[src/rtl/seq_det_param.sv]
`default_nettype none
// ============================================================================
// Module   : seq_det_param
// Brief    : Run-time programmable Mealy bit-serial sequence detector with
//            overlap control, valid qualifier and saturating match counter.
// Revision : 1.0 - initial release
// ============================================================================
module seq_det_param #(
  parameter int                 MAX_LEN = 8,
  parameter int                 CNT_W   = 8,
  parameter logic [MAX_LEN-1:0] RST_PAT = 8'b0000_1011,
  parameter int                 RST_LEN = 4
) (
  input  logic                         clk_i,
  input  logic                         rst_ni,
  input  logic                         d_i,
  input  logic                         valid_i,
  input  logic                         cfg_we_i,
  input  logic [MAX_LEN-1:0]           pat_i,
  input  logic [$clog2(MAX_LEN+1)-1:0] len_i,
  input  logic                         mode_i,
  input  logic                         cnt_clr_i,
  output logic                         sd_o,
  output logic [CNT_W-1:0]             match_cnt_o,
  output logic                         busy_o
);

  localparam int                 c_len_w    = $clog2(MAX_LEN + 1);
  localparam logic [c_len_w-1:0] c_fill_max = c_len_w'(MAX_LEN - 1);
  localparam logic [c_len_w-1:0] c_max_len  = c_len_w'(MAX_LEN);
  localparam logic [c_len_w-1:0] c_one      = c_len_w'(1);

  logic [MAX_LEN-1:0] r_pat;
  logic [c_len_w-1:0] r_len;
  logic               r_mode;
  logic [MAX_LEN-2:0] r_hist;
  logic [c_len_w-1:0] r_fill;
  logic [CNT_W-1:0]   r_cnt;

  logic [MAX_LEN-2:0] w_hist_nxt;
  logic [MAX_LEN-1:0] w_win;
  logic [MAX_LEN-1:0] w_mask;
  logic               w_accept;
  logic               w_len_ok;
  logic               w_fill_ok;
  logic               w_pat_eq;
  logic               w_hit;

  if (MAX_LEN > 2) begin : g_hist_wide
    assign w_hist_nxt = {r_hist[MAX_LEN-3:0], d_i};
  end else begin : g_hist_narrow
    assign w_hist_nxt = d_i;
  end

  // Window is the newest MAX_LEN bits ending with the current d_i; only the
  // low len bits take part in the compare.
  always_comb begin
    w_mask = '0;
    for (int i = 0; i < MAX_LEN; i++) begin
      w_mask[i] = (i < int'(r_len));
    end
  end

  assign w_win     = {r_hist, d_i};
  assign w_pat_eq  = (((w_win ^ r_pat) & w_mask) == '0);
  assign w_accept  = valid_i & ~cfg_we_i;
  assign w_len_ok  = (r_len != '0) && (r_len <= c_max_len);
  assign w_fill_ok = (r_fill >= (r_len - c_one));
  assign w_hit     = w_accept & w_len_ok & w_fill_ok & w_pat_eq;

  assign sd_o        = w_hit & rst_ni;
  assign match_cnt_o = r_cnt;
  assign busy_o      = (r_fill != '0);

  always_ff @(posedge clk_i or negedge rst_ni) begin
    if (!rst_ni) begin
      r_pat  <= RST_PAT;
      r_len  <= c_len_w'(RST_LEN);
      r_mode <= 1'b0;
      r_hist <= '0;
      r_fill <= '0;
    end else if (cfg_we_i) begin
      r_pat  <= pat_i;
      r_len  <= len_i;
      r_mode <= mode_i;
      r_hist <= '0;
      r_fill <= '0;
    end else if (valid_i) begin
      r_hist <= w_hist_nxt;
      // Non-overlapping mode forgets the bits that formed the match.
      if (w_hit && !r_mode) begin
        r_fill <= '0;
      end else if (r_fill != c_fill_max) begin
        r_fill <= r_fill + c_one;
      end
    end
  end

  always_ff @(posedge clk_i or negedge rst_ni) begin
    if (!rst_ni) begin
      r_cnt <= '0;
    end else if (cnt_clr_i) begin
      r_cnt <= '0;
    end else if (w_hit && !(&r_cnt)) begin
      r_cnt <= r_cnt + CNT_W'(1);
    end
  end

endmodule
`default_nettype wire

[config.mk]
export PLATFORM = asap7
export DESIGN_NAME = seq_det_param
export DESIGN_NICKNAME = d
export VERILOG_FILES = /design/src/rtl/seq_det_param.sv
export SDC_FILE = /design/constraint.sdc
export NUM_CORES = 1
export LEC_CHECK = 0
export BUFFER_PORTS_ARGS = -buffer_cell BUFx2_ASAP7_75t_R
export CORE_ASPECT_RATIO = 1.5
export CORE_MARGIN = 1.5
export CORE_UTILIZATION = 29
export CORNER = BC
export DETAILED_ROUTE_END_ITERATION = 10
export HOLD_SLACK_MARGIN = 15.0
export MAX_ROUTING_LAYER = M5
export PLACE_DENSITY = 0.47
export SETUP_SLACK_MARGIN = 2.0
export SKIP_CTS_REPAIR_TIMING = 1
export SYNTH_ARGS = -nofsm -noshare
export SYNTH_HDL_FRONTEND = slang
export SYNTH_SLANG_ARGS = --single-unit
[constraint.sdc]
# times in ps, capacitances in fF
create_clock -name clk_i -period 245 [get_ports clk_i]
set_input_delay 49 -clock clk_i [delete_from_list [all_inputs] [get_ports clk_i]]
set_output_delay 49 -clock clk_i [all_outputs]
set_load 5 [all_outputs]
==> metrics.log, run 1 <==
INFO  metric stdcell_area = 34.67 um2
INFO  metric cts_buffer_depth = 2
INFO  metric die_width = roughly 11 um
INFO  metric layout.cells.most_common_list = DFFASRHQNx1_ASAP7_75t_R (32), TIEHIx1_ASAP7_75t_R (32), BUFx2_ASAP7_75t_R (28)
INFO  metric source_of_the_critical_timing_path = r_len[3]$_DFFE_PN0P_
INFO  metric syn_area = approximately 28 um2
INFO  metric wl_m2 = 212 um
INFO  metric failed_checks = negative setup slack
INFO  metric dp_slack = roughly 12 ps
INFO  metric postSynthRegisterBits = 32
INFO  metric cellLeakagePower = around 17 nW
INFO  metric cts-root-buf = BUFx4_ASAP7_75t_R
INFO  metric cts-htree-levels = 2
INFO  metric hold_violations = 0
INFO  metric outcome = finished with violations
INFO  metric synthCells = 196
INFO  metric sequential_fraction_of_the_synthesis_area = 0.4377
INFO  metric crit_path_max_fanout = 5
INFO  metric grt_remaining_overflow = 0
INFO  metric dr_total_vias = 1847
INFO  metric final_max_slew_viol_count = 0
INFO  metric clock_sinks = 32
INFO  metric fin_setup_tns = -19.66 ps
INFO  metric critical-path-slowest-cell = DFFASRHQNx1_ASAP7_75t_R
INFO  metric clkLatencyLatePin = roughly 40 ps
INFO  metric effective_utilization_at_floorplan = 0.3007
INFO  metric avgRoutedWirePerCell = between 1.5 and 2 um
INFO  metric r2r-start = r_len[3]$_DFFE_PN0P_
INFO  metric post-route-period-util = 1.080
INFO  metric fp.dieH = between 10 and 15 um
INFO  metric timing.critical_path.from_type = flip-flop
INFO  metric kind_of_capture_point_of_the_worst_setup_path = output pin
INFO  metric rsz0062_at_grt = yes
INFO  metric timing.hold.worst.class = in2reg
INFO  metric vdd.ir_drop.worst = between 3000 and 4000 uV
INFO  metric pwr-share-clk = 0.355
INFO  metric wl_m4 = between 20 and 25 um
INFO  metric min_from = cnt_clr_i
INFO  metric timing.final.ws_setup = -19.66 ps
INFO  metric finalWeightedCongestion = ~0.52
INFO  metric dpl.hpwl = 417.3 um
INFO  metric design_power_total = ~410 uW
INFO  metric dr_wl_m3 = a little under 300 um
INFO  metric min_period = 264.7 ps
INFO  metric gr-usage-all-layers = 0.05570
INFO  metric switching_share = 0.3127
INFO  metric total_of_max_cap_violations = 0
INFO  metric flow.area_growth_from_synthesis = 25.09%
INFO  metric powerDensity = around 12000 nW/um2
INFO  metric power_switching = 129.3 uW
INFO  metric synth_area_per_cell = about 0.14 um2
INFO  metric viasPerCell = between 5 and 6
INFO  metric fmaxAchievable = roughly 3800 MHz
INFO  metric finClkSkew = roughly 2.5 ps
INFO  metric fin_util = 0.3762
INFO  metric tritoncts = built
INFO  metric crit_chain = OA211x2 -> OAI22x1 -> AOI211x1 -> OA211x2 -> AND2x4 -> BUFx6f
INFO  metric timing.setup.critical_path_class = reg2out
INFO  metric pwr-share-comb = 0.255
INFO  metric remaining_drc_errors = 0
INFO  metric numCtsBuffers = 5
INFO  metric cp.arrival = 216 ps
INFO  metric dr.first_iter.drc_count = 57
INFO  metric crit_required = about 200 ps
INFO  metric design.core.area = 92.16 um2
INFO  metric synth.lib_cells_used.distinct = 34
INFO  metric critical-path-top-delay-family = compound AO/OA/AOI/OAI gates
INFO  metric fillerInstances = approximately 500
INFO  metric routed_wirelength = around 560 um
INFO  metric final_antenna_net_count = 0
INFO  metric drt_first_pass_iters = 2
INFO  metric pwr-share-seq = 0.390
INFO  metric grt_pass1_vias = ~1900
INFO  metric critical-path-max-stage-delay = 56 ps
INFO  metric worst_pin_slew = between 70 and 80 ps
INFO  metric timing.critical_path.mode_cell = OA211x2_ASAP7_75t_R
INFO  metric critical_path.n_buffers_inverters = 1
INFO  metric ys.warnings.count = 1
INFO  metric timing.slew.headroom = 0.7541
INFO  metric fp-row-count = 43
INFO  metric n_antenna_cell = 0
INFO  metric nets = approximately 280
INFO  metric cell_internal_pwr = approximately 280 uW
INFO  metric finalSetupViolations = 1
INFO  metric floorplan.io_pins = 29
INFO  metric r2r_slack = roughly 14 ps
INFO  metric postPlaceCellArea = roughly 33 um2
INFO  metric place.port_buffers = 28
INFO  metric design.die.area = about 160 um2
INFO  metric drive_above_1_share = 0.3270
INFO  metric grt_first_pass_wirelength = 892 um
INFO  metric clk_pin_slew = between 10 and 15 ps
INFO  metric grt_max_degree = 33
-- layer usage --
layer  up-vias  share of wire  global-route usage
M6           0              0                   -
M1         755              -                   -
M7           -              0                   -
M3          57           0.53             0.09279
M5           0          0.043             0.01935
M4          15          0.043             0.01376
M2        1020           0.38             0.08139
-- final timing paths --
path,end,cells after the start
max,sd_o,6
min,match_cnt_o[5]$_DFFE_PN0P_,2
max reg2reg,r_fill[1]$_DFFE_PN0P_,8
min reg2reg,r_pat[7]$_DFFE_PN0P_,2
max in group asynchronous,r_len[2]$_DFFE_PN1P_,2
min in group asynchronous,match_cnt_o[1]$_DFFE_PN0P_,2
-- state kept, by name (all words and copies together), names as in the netlist --
signal       flops
match_cnt_o      8
r_len            4
r_mode           1
r_hist           7
r_fill           4
r_pat            8
-- Yosys cell counts, drive strengths merged --
cell type	instances	area, um2
NAND2	15	1.312
OR3	4	0.3937
XOR2	2	0.3208
NOR2	18	1.633
NOR3	2	0.3208
XNOR2	6	0.9623
TIEHI	1	0.04374
OR2	2	0.1750
AND4	2	0.2041
AOI211	2	0.3499
DFFASRHQN	32	12.13
AND2	6	0.5249
AO21	26	2.274
OR4	3	0.3208
AO22	2	0.2624
OA211	13	1.516
OAI22	1	0.1458
OA21	1	0.1021
OA31	1	0.2187
AO221	2	0.2916
BUF	14	1.385
AOI21	7	0.8165
OAI21	1	0.1166
OR5	1	0.1166
INV	24	1.050
AND3	8	0.7290
-- stage by stage --
stage               hold WS, ps  std cells
global route              16.02        349
CTS                       16.49        344
global placement          55.03        337
floorplan                 23.21        227
finish                    17.38        349
detailed placement        54.85        337
-- cells by family after synthesis --
kind of cell | synth area share
simple gates | 0.2067
other cells | 0.001578
flops | 0.4377
xor+xnor | 0.04629
buf+inv | 0.08785
compound gates | 0.2199
-- power by group through the flow --
stage	sequential [mW]	clock [mW]	combinational, mW
after global routing	0.162	0.157	0.111
after global placement	0.168	0	0.0977
after CTS	0.164	0.150	0.0981
after detailed placement	0.168	0	0.0978
after floorplan	0.160	0	0.0867
final	0.161	0.147	0.105
-- layout make-up --
| cell class | count | area, um2 | share of cell area |
|---|---|---|---|
| Tap cell | 86 | 2.508 | 0.07233 |
| Multi-Input combinational cell | 125 | 13.17 | 0.3797 |
| Inverter | 24 | 1.050 | 0.03028 |
| Timing Repair Buffer | 43 | 3.601 | 0.1039 |
| Sequential cell | 32 | 12.13 | 0.3499 |
| Tie cell | 32 | 1.400 | 0.04037 |
| Clock buffer | 7 | 0.8165 | 0.02355 |
(Power assumes the default switching activity.)
==> inputs of run 2 (changes only) <==
Settings changed: CTS_BUF_LIST from default to BUFx16f_ASAP7_75t_R.
==> run 2 against run 1 <==
Against the previous run:
- design area is 2.6% higher
- via count did not move
- clock power increased by 85%
- die area unchanged
- sequential power barely moved
- clock-buffer cell count decreased by 2
- core utilization rose by 0.97 points
- non-clock buffer count unchanged
- the flow still finishes with violations (negative setup slack)
- combinational power about the same
- global-route usage hardly changed
- critical endpoint unchanged
- first-iteration DRC count shrank 23%
- largest cell class unchanged
==> metrics.log, run 2 (synthesis gave the netlist of run 1 again) <==
INFO  metric fp-row-count = 43 (unchanged)
INFO  metric multi_input_comb_area = 13.17 um2 (unchanged)
INFO  metric layout.cells.most_common_list = DFFASRHQNx1_ASAP7_75t_R (32), TIEHIx1_ASAP7_75t_R (32), BUFx2_ASAP7_75t_R (27)
INFO  metric tritoncts = built
INFO  metric nets = 282 (unchanged)
INFO  metric outcome = finished with violations
INFO  metric stdcell_area = 35.56 um2 (+2.6%)
INFO  metric critical-path-slowest-cell = DFFASRHQNx1_ASAP7_75t_R
INFO  metric kind_of_capture_point_of_the_worst_setup_path = output pin
INFO  metric grt_max_usage_layer = M3
INFO  metric timing.critical_path.from_type = flip-flop
INFO  metric pwr-share-clk = 0.504 (+0.149)
INFO  metric post-route-period-util = 1.037 (-0.04345)
INFO  metric clkLatencyLatePin = 32 ps (-9 ps)
INFO  metric final_cell_count_no_fill = 349 (unchanged)
INFO  metric cellLeakagePower = 17.59 nW (+6.2%)
INFO  metric grt_pass1_vias = 1896 (+0.053%)
INFO  metric clk_pin_slew = 8 ps (-6 ps)
INFO  metric crit_path_max_fanout = 5 (unchanged)
INFO  metric design.die.area = 164.4 um2 (unchanged)
INFO  metric grtUsagem3 = 0.09243 (-0.0003632)
INFO  metric cts_buffer_depth = 2 (unchanged)
INFO  metric finClkSkew = 2.200 ps (-0.2555 ps)
INFO  metric switching_share = 0.2757 (-0.03705)
INFO  metric drive_above_1_share = 0.3232 (-0.003802)
INFO  metric timing.final.ws_setup = -9.018 ps (+10.65 ps)
INFO  metric dr.first_iter.drc_count = 44 (-23%)
INFO  metric grt_first_pass_wirelength = 891 um (-0.11%)
INFO  metric cp.arrival = 205 ps (-11 ps)
INFO  metric final_max_slew_viol_count = 0 (unchanged)
INFO  metric crit_chain = OA211x2 -> OAI22x1 -> AOI211x1 -> OA211x2 -> AND2x4 -> BUFx6f
INFO  metric final_antenna_net_count = 0 (unchanged)
INFO  metric dpl.hpwl = 417.3 um (unchanged)
INFO  metric worst_pin_slew = 78.83 ps (+0.1437 ps)
INFO  metric fillerInstances = 493 (-0.40%)
INFO  metric cell_internal_pwr = 391.5 uW (+38%)
INFO  metric die_width = 10.98 um (unchanged)
INFO  metric hold_violations = 0 (unchanged)
INFO  metric fmaxAchievable = 3937 MHz (+4.2%)
INFO  metric avgRoutedWirePerCell = 1.587 um (-0.36%)
INFO  metric postPlaceCellArea = 33.17 um2 (unchanged)
INFO  metric r2r.worst_path.cells = 8 (unchanged)
INFO  metric routed_wirelength = 554 um (-0.36%)
INFO  metric timing.critical_path.mode_cell = OA211x2_ASAP7_75t_R
INFO  metric crit_required = 196 ps (about the same)
INFO  metric area.sequential = 12.13 um2 (unchanged)
INFO  metric finalSetupViolations = 1 (unchanged)
INFO  metric rsz0062_at_grt = yes
INFO  metric gr-usage-all-layers = 0.05586 (+0.0001638)
INFO  metric dr_total_vias = 1847 (unchanged)
INFO  metric finalWeightedCongestion = 0.5213 (unchanged)
INFO  metric cts-root-buf = BUFx16f_ASAP7_75t_R
INFO  metric numCtsBuffers = 5 (unchanged)
INFO  metric pwr-share-seq = 0.301 (-0.089)
INFO  metric effective_utilization_at_floorplan = 0.3007 (unchanged)
INFO  metric timing.setup.critical_path_class = reg2out
INFO  metric grt_max_degree = 33 (unchanged)
INFO  metric floorplan.io_pins = 29 (unchanged)
INFO  metric powerDensity = 15200 nW/um2 (+27%)
INFO  metric pwr-share-comb = 0.195 (-0.060)
INFO  metric gr-usage-m4 = 0.01376 (unchanged)
INFO  metric flow.area_growth_from_synthesis = 28.30%
INFO  metric critical-path-max-stage-delay = 53 ps (-2 ps)
INFO  metric timing.hold.worst.class = in2reg
INFO  metric drt_first_pass_iters = 2 (unchanged)
INFO  metric cts-htree-levels = 2 (unchanged)
INFO  metric fin_setup_tns = -9.018 ps (+10.65 ps)
INFO  metric min_period = 254.0 ps (-10.65 ps)
INFO  metric worstHoldPathCells = 2 (unchanged)
INFO  metric design.core.area = 92.16 um2 (unchanged)
INFO  metric dpl.cell_count = 337 (unchanged)
INFO  metric clock_sinks = 32 (unchanged)
INFO  metric total_of_max_cap_violations = 0 (unchanged)
INFO  metric remaining_drc_errors = 0 (unchanged)
INFO  metric failed_checks = negative setup slack
INFO  metric fp.dieH = 14.97 um (unchanged)
INFO  metric vdd.ir_drop.worst = 4638 uV (+35%)
INFO  metric grt_remaining_overflow = 0 (unchanged)
INFO  metric power_switching = 149.0 uW (+15%)
INFO  metric grtUsagem2 = 0.08117 (-0.0002182)
INFO  metric n_antenna_cell = 0 (unchanged)
INFO  metric timing.slew.headroom = 0.7537 (about the same)
INFO  metric place.port_buffers = 28 (unchanged)
INFO  metric viasPerCell = 5.292 (unchanged)
## run 2: cell count changes in the layout (fill, tap and decap cells not counted)
cell,previous run,this run
INVx2_ASAP7_75t_R,0,1
BUFx4_ASAP7_75t_R,5,0
BUFx12_ASAP7_75t_R,1,0
INVx1_ASAP7_75t_R,24,25
BUFx2_ASAP7_75t_R,28,27
BUFx16f_ASAP7_75t_R,0,5
## run 2: cell type report
cell class,instances,share of cell area
Clock buffer,5,0.04510
Clock inverter,2,0.002870
Inverter,24,0.02952
Multi-Input combinational cell,125,0.3702
Sequential cell,32,0.3411
Tap cell,86,0.07052
Tie cell,32,0.03936
Timing Repair Buffer,43,0.1013
## run 2: worst max-delay path, delay by kind of cell, from the launching register on
family	cells	cell delay [ps]
flops	1	53
simple gates	1	15
compound gates	4	90
buf+inv	1	13
## run 2: metrics by stage
stage,util,total power [mW],setup WS [ps],hold slack [ps]
after floorplan,-,0.2463,14.27,23.21
after global placement,0.3599,0.2655,13.28,55.03
after detailed placement,0.3599,0.2655,12.44,54.85
after CTS,0.3784,0.5403,-21.15,26.84
after global routing,0.3859,0.5580,-16.88,28.52
final,0.3859,0.5405,-9.018,28.40
## run 2: worst paths after layout
path / from / to / slack (ps)
min in group asynchronous: rst_ni / match_cnt_o[1]$_DFFE_PN0P_ / 41
worst min-delay path: cnt_clr_i / match_cnt_o[5]$_DFFE_PN0P_ / 28
worst max-delay path: r_len[3]$_DFFE_PN0P_ / sd_o / -9
max in group asynchronous: rst_ni / r_len[2]$_DFFE_PN1P_ / 161
worst max register to register: r_len[3]$_DFFE_PN0P_ / r_fill[1]$_DFFE_PN0P_ / 14
worst min register to register: r_pat[7]$_DFFE_PN0P_ / r_pat[7]$_DFFE_PN0P_ / 56
## run 2: power groups by stage
stage	registers (mW)	logic, mW	clock network, mW
after floorplan	0.160	0.0867	0
after global placement	0.168	0.0977	0
after detailed placement	0.168	0.0978	0
after CTS	0.166	0.0981	0.276
after global routing	0.164	0.111	0.283
final	0.163	0.105	0.272
## run 2: layer usage
| metal | routed length (um) | up-vias |
|---|---|---|
| M1 | - | 755 |
| M2 | 213 | 1019 |
| M3 | 289 | 58 |
| M4 | 24 | 15 |
| M5 | 26 | 0 |
| M6 | 0 | 0 |
| M7 | 0 | - |
==> inputs of run 3 (changes only) <==
Settings changed: CORE_UTILIZATION 29 to 45, PLACE_DENSITY 0.47 to 0.65.
==> run 3 against run 2 <==
Against the previous run:
- power shrank 0.97%
- combinational power grew 4%
- largest cell class unchanged
- sequential share of layout area grew 0.38 points
- the flow still finishes with violations (negative setup slack)
- register-to-register slack lost 5 ps
- sequential cell count is the same
- critical endpoint unchanged
- critical path depth grew 1
- clock skew shrank 0.69 ps
- sequential power is essentially flat
- core utilization grew 20 points
- hold slack gained 0.96 ps
- cell count shrank 4.6%
==> metrics.log, run 3 (synthesis gave the netlist of run 1 again) <==
INFO  metric outcome = finished with violations
INFO  metric failed_checks = negative setup slack
INFO  metric hold_violations = 0 (unchanged)
INFO  metric worst_pin_slew = 77.28 ps (-1.551 ps)
INFO  metric stdcell_area = 35.17 um2 (-1.1%)
INFO  metric post-route-period-util = 1.037 (about the same)
INFO  metric finClkSkew = 1.512 ps (-0.6875 ps)
INFO  metric timing.setup.critical_path_class = reg2out
INFO  metric final_max_slew_viol_count = 0 (unchanged)
INFO  metric final_antenna_net_count = 0 (unchanged)
INFO  metric crit_path_max_fanout = 5 (unchanged)
INFO  metric grt_max_usage_layer = M3
INFO  metric routed_wirelength = 526 um (-5.1%)
INFO  metric clock_sinks = 32 (unchanged)
INFO  metric nets = 284 (+0.71%)
INFO  metric finalSetupViolations = 1 (unchanged)
INFO  metric rsz0062_at_grt = yes
INFO  metric tritoncts = built
INFO  metric remaining_drc_errors = 0 (unchanged)
INFO  metric effective_utilization_at_floorplan = 0.4603 (+0.1596)
INFO  metric cts_buffer_depth = 2 (unchanged)
INFO  metric cellLeakagePower = 17.63 nW (+0.25%)
INFO  metric cts-root-buf = BUFx16f_ASAP7_75t_R
INFO  metric clkLatencyLatePin = 31 ps (about the same)
INFO  metric worstHoldPathCells = 2 (unchanged)
INFO  metric min_period = 254.1 ps (+0.09037 ps)
INFO  metric crit-reg2reg-capture = match_cnt_o[6]$_DFFE_PN0P_
INFO  metric avgRoutedWirePerCell = 1.580 um (-0.49%)
INFO  metric dpl.hpwl = 389.7 um (-6.6%)
INFO  metric crit_required = 196 ps (about the same)
INFO  metric fp-row-count = 35 (-19%)
INFO  metric grt_first_pass_wirelength = 869 um (-2.5%)
INFO  metric design.die.area = 118.6 um2 (-28%)
INFO  metric gr-usage-m4 = 0.01554 (+0.001777)
INFO  metric kind_of_capture_point_of_the_worst_setup_path = output pin
INFO  metric cts-htree-levels = 2 (unchanged)
INFO  metric postPlaceCellArea = 32.70 um2 (-1.4%)
INFO  metric fp.dieH = 12.61 um (-16%)
INFO  metric flow.area_growth_from_synthesis = 26.88%
INFO  metric grt_remaining_overflow = 0 (unchanged)
INFO  metric cp.arrival = 205 ps (about the same)
INFO  metric r2r.worst_path.cells = 9 (+1)
INFO  metric r2r_slack = 9 ps (-5 ps)
INFO  metric drive_above_1_share = 0.3270 (+0.003802)
INFO  metric dp_slack = 12.12 ps (-0.3196 ps)
INFO  metric grt_max_degree = 33 (unchanged)
INFO  metric floorplan.io_pins = 29 (unchanged)
INFO  metric finalWeightedCongestion = 0.6091 (+17%)
INFO  metric drt_first_pass_iters = 2 (unchanged)
INFO  metric viasPerCell = 5.706 (+7.8%)
INFO  metric n_antenna_cell = 0 (unchanged)
INFO  metric place.port_buffers = 28 (unchanged)
INFO  metric powerDensity = 15220 nW/um2 (+0.14%)
INFO  metric layout.cells.most_common_list = DFFASRHQNx1_ASAP7_75t_R (32), TIEHIx1_ASAP7_75t_R (32), BUFx2_ASAP7_75t_R (27)
INFO  metric grtUsagem3 = 0.1305 (+0.03810)
INFO  metric dr_total_vias = 1900 (+2.9%)
INFO  metric timing.critical_path.from_type = flip-flop
INFO  metric grt_pass1_vias = 1928 (+1.7%)
INFO  metric numCtsBuffers = 5 (unchanged)
INFO  metric dr.first_iter.drc_count = 37 (-16%)
INFO  metric fmaxAchievable = 3935 MHz (about the same)
INFO  metric grtUsagem2 = 0.1047 (+0.02352)
INFO  metric design.core.area = 60.22 um2 (-35%)
INFO  metric timing.slew.headroom = 0.7585 (+0.004846)
INFO  metric timing.final.ws_setup = -9.109 ps (-0.09037 ps)
INFO  metric clk_pin_slew = 7 ps (about the same)
INFO  metric worstHoldEndpoint = match_cnt_o[5]$_DFFE_PN0P_
INFO  metric r2r-start = r_len[2]$_DFFE_PN1P_
INFO  metric timing.hold.worst.class = in2reg
INFO  metric gr-usage-all-layers = 0.07363 (+0.01777)
INFO  metric vdd.ir_drop.worst = 4635 uV (about the same)
INFO  metric total_of_max_cap_violations = 0 (unchanged)
INFO  metric min_from = cnt_clr_i
INFO  metric die_width = 9.407 um (-14%)
[run 3: metrics by stage]
stage / hold WS [ps] / instances / TNS, ps / utilization / power [mW]
floorplan: 23.21 / 227 / 0 / - / 0.2463
global placement: 55.19 / 321 / 0 / 0.5431 / 0.2652
detailed placement: 54.74 / 321 / 0 / 0.5431 / 0.2654
CTS: 28.72 / 326 / -19.89 / 0.5697 / 0.5315
global route: 29.92 / 333 / -14.69 / 0.5840 / 0.5522
finish: 29.36 / 333 / -9.109 / 0.5840 / 0.5352
[run 3: area by class of cell]
type	instances	area, um2
clock buffers	5	1.604
fillers	344	25.05
inverters	24	1.050
multi-input cells	125	13.17
flip-flops and latches	32	12.13
well taps	70	2.041
tie cells	32	1.400
repair buffers	45	3.776
[run 3: routing by layer]
layer	wire, um	vias up	share of wire
M7	0	-	0
M3	296	72	0.56
M4	27	22	0.051
M5	17	0	0.032
M2	183	1049	0.35
M1	-	757	-
M6	0	0	0
[run 3: critical path, stage by stage, from the launching register on]
cell                     delay, ps
DFFASRHQNx1_ASAP7_75t_R         49
BUFx3_ASAP7_75t_R               18
AND4x1_ASAP7_75t_R              22
OR4x1_ASAP7_75t_R               14
AOI211x1_ASAP7_75t_R             8
OA211x2_ASAP7_75t_R             33
AND2x4_ASAP7_75t_R              15
BUFx6f_ASAP7_75t_R              13
[run 3: power by group]
| group | switching [mW] | internal [mW] | leakage [nW] |
|---|---|---|---|
| clock | 0.0795 | 0.185 | 1.63 |
| combinational | 0.0520 | 0.0570 | 12.5 |
| sequential | 0.0122 | 0.149 | 3.48 |
| total | 0.144 | 0.392 | 17.6 |
[run 3: how the worst max path moves through the flow]
| stage | from | cells past startpoint | slack, ps | to |
|---|---|---|---|---|
| 3_5_place_dp | d_i | 7 | 12 | sd_o |
| 2_1_floorplan | r_len[3]$_DFFE_PN0P_ | 8 | 14 | sd_o |
| 4_1_cts | r_len[2]$_DFFE_PN1P_ | 6 | -20 | sd_o |
| 3_3_place_gp | d_i | 7 | 13 | sd_o |
| 5_1_grt | r_len[2]$_DFFE_PN1P_ | 7 | -15 | sd_o |
| 6_report | r_len[2]$_DFFE_PN1P_ | 7 | -9 | sd_o |
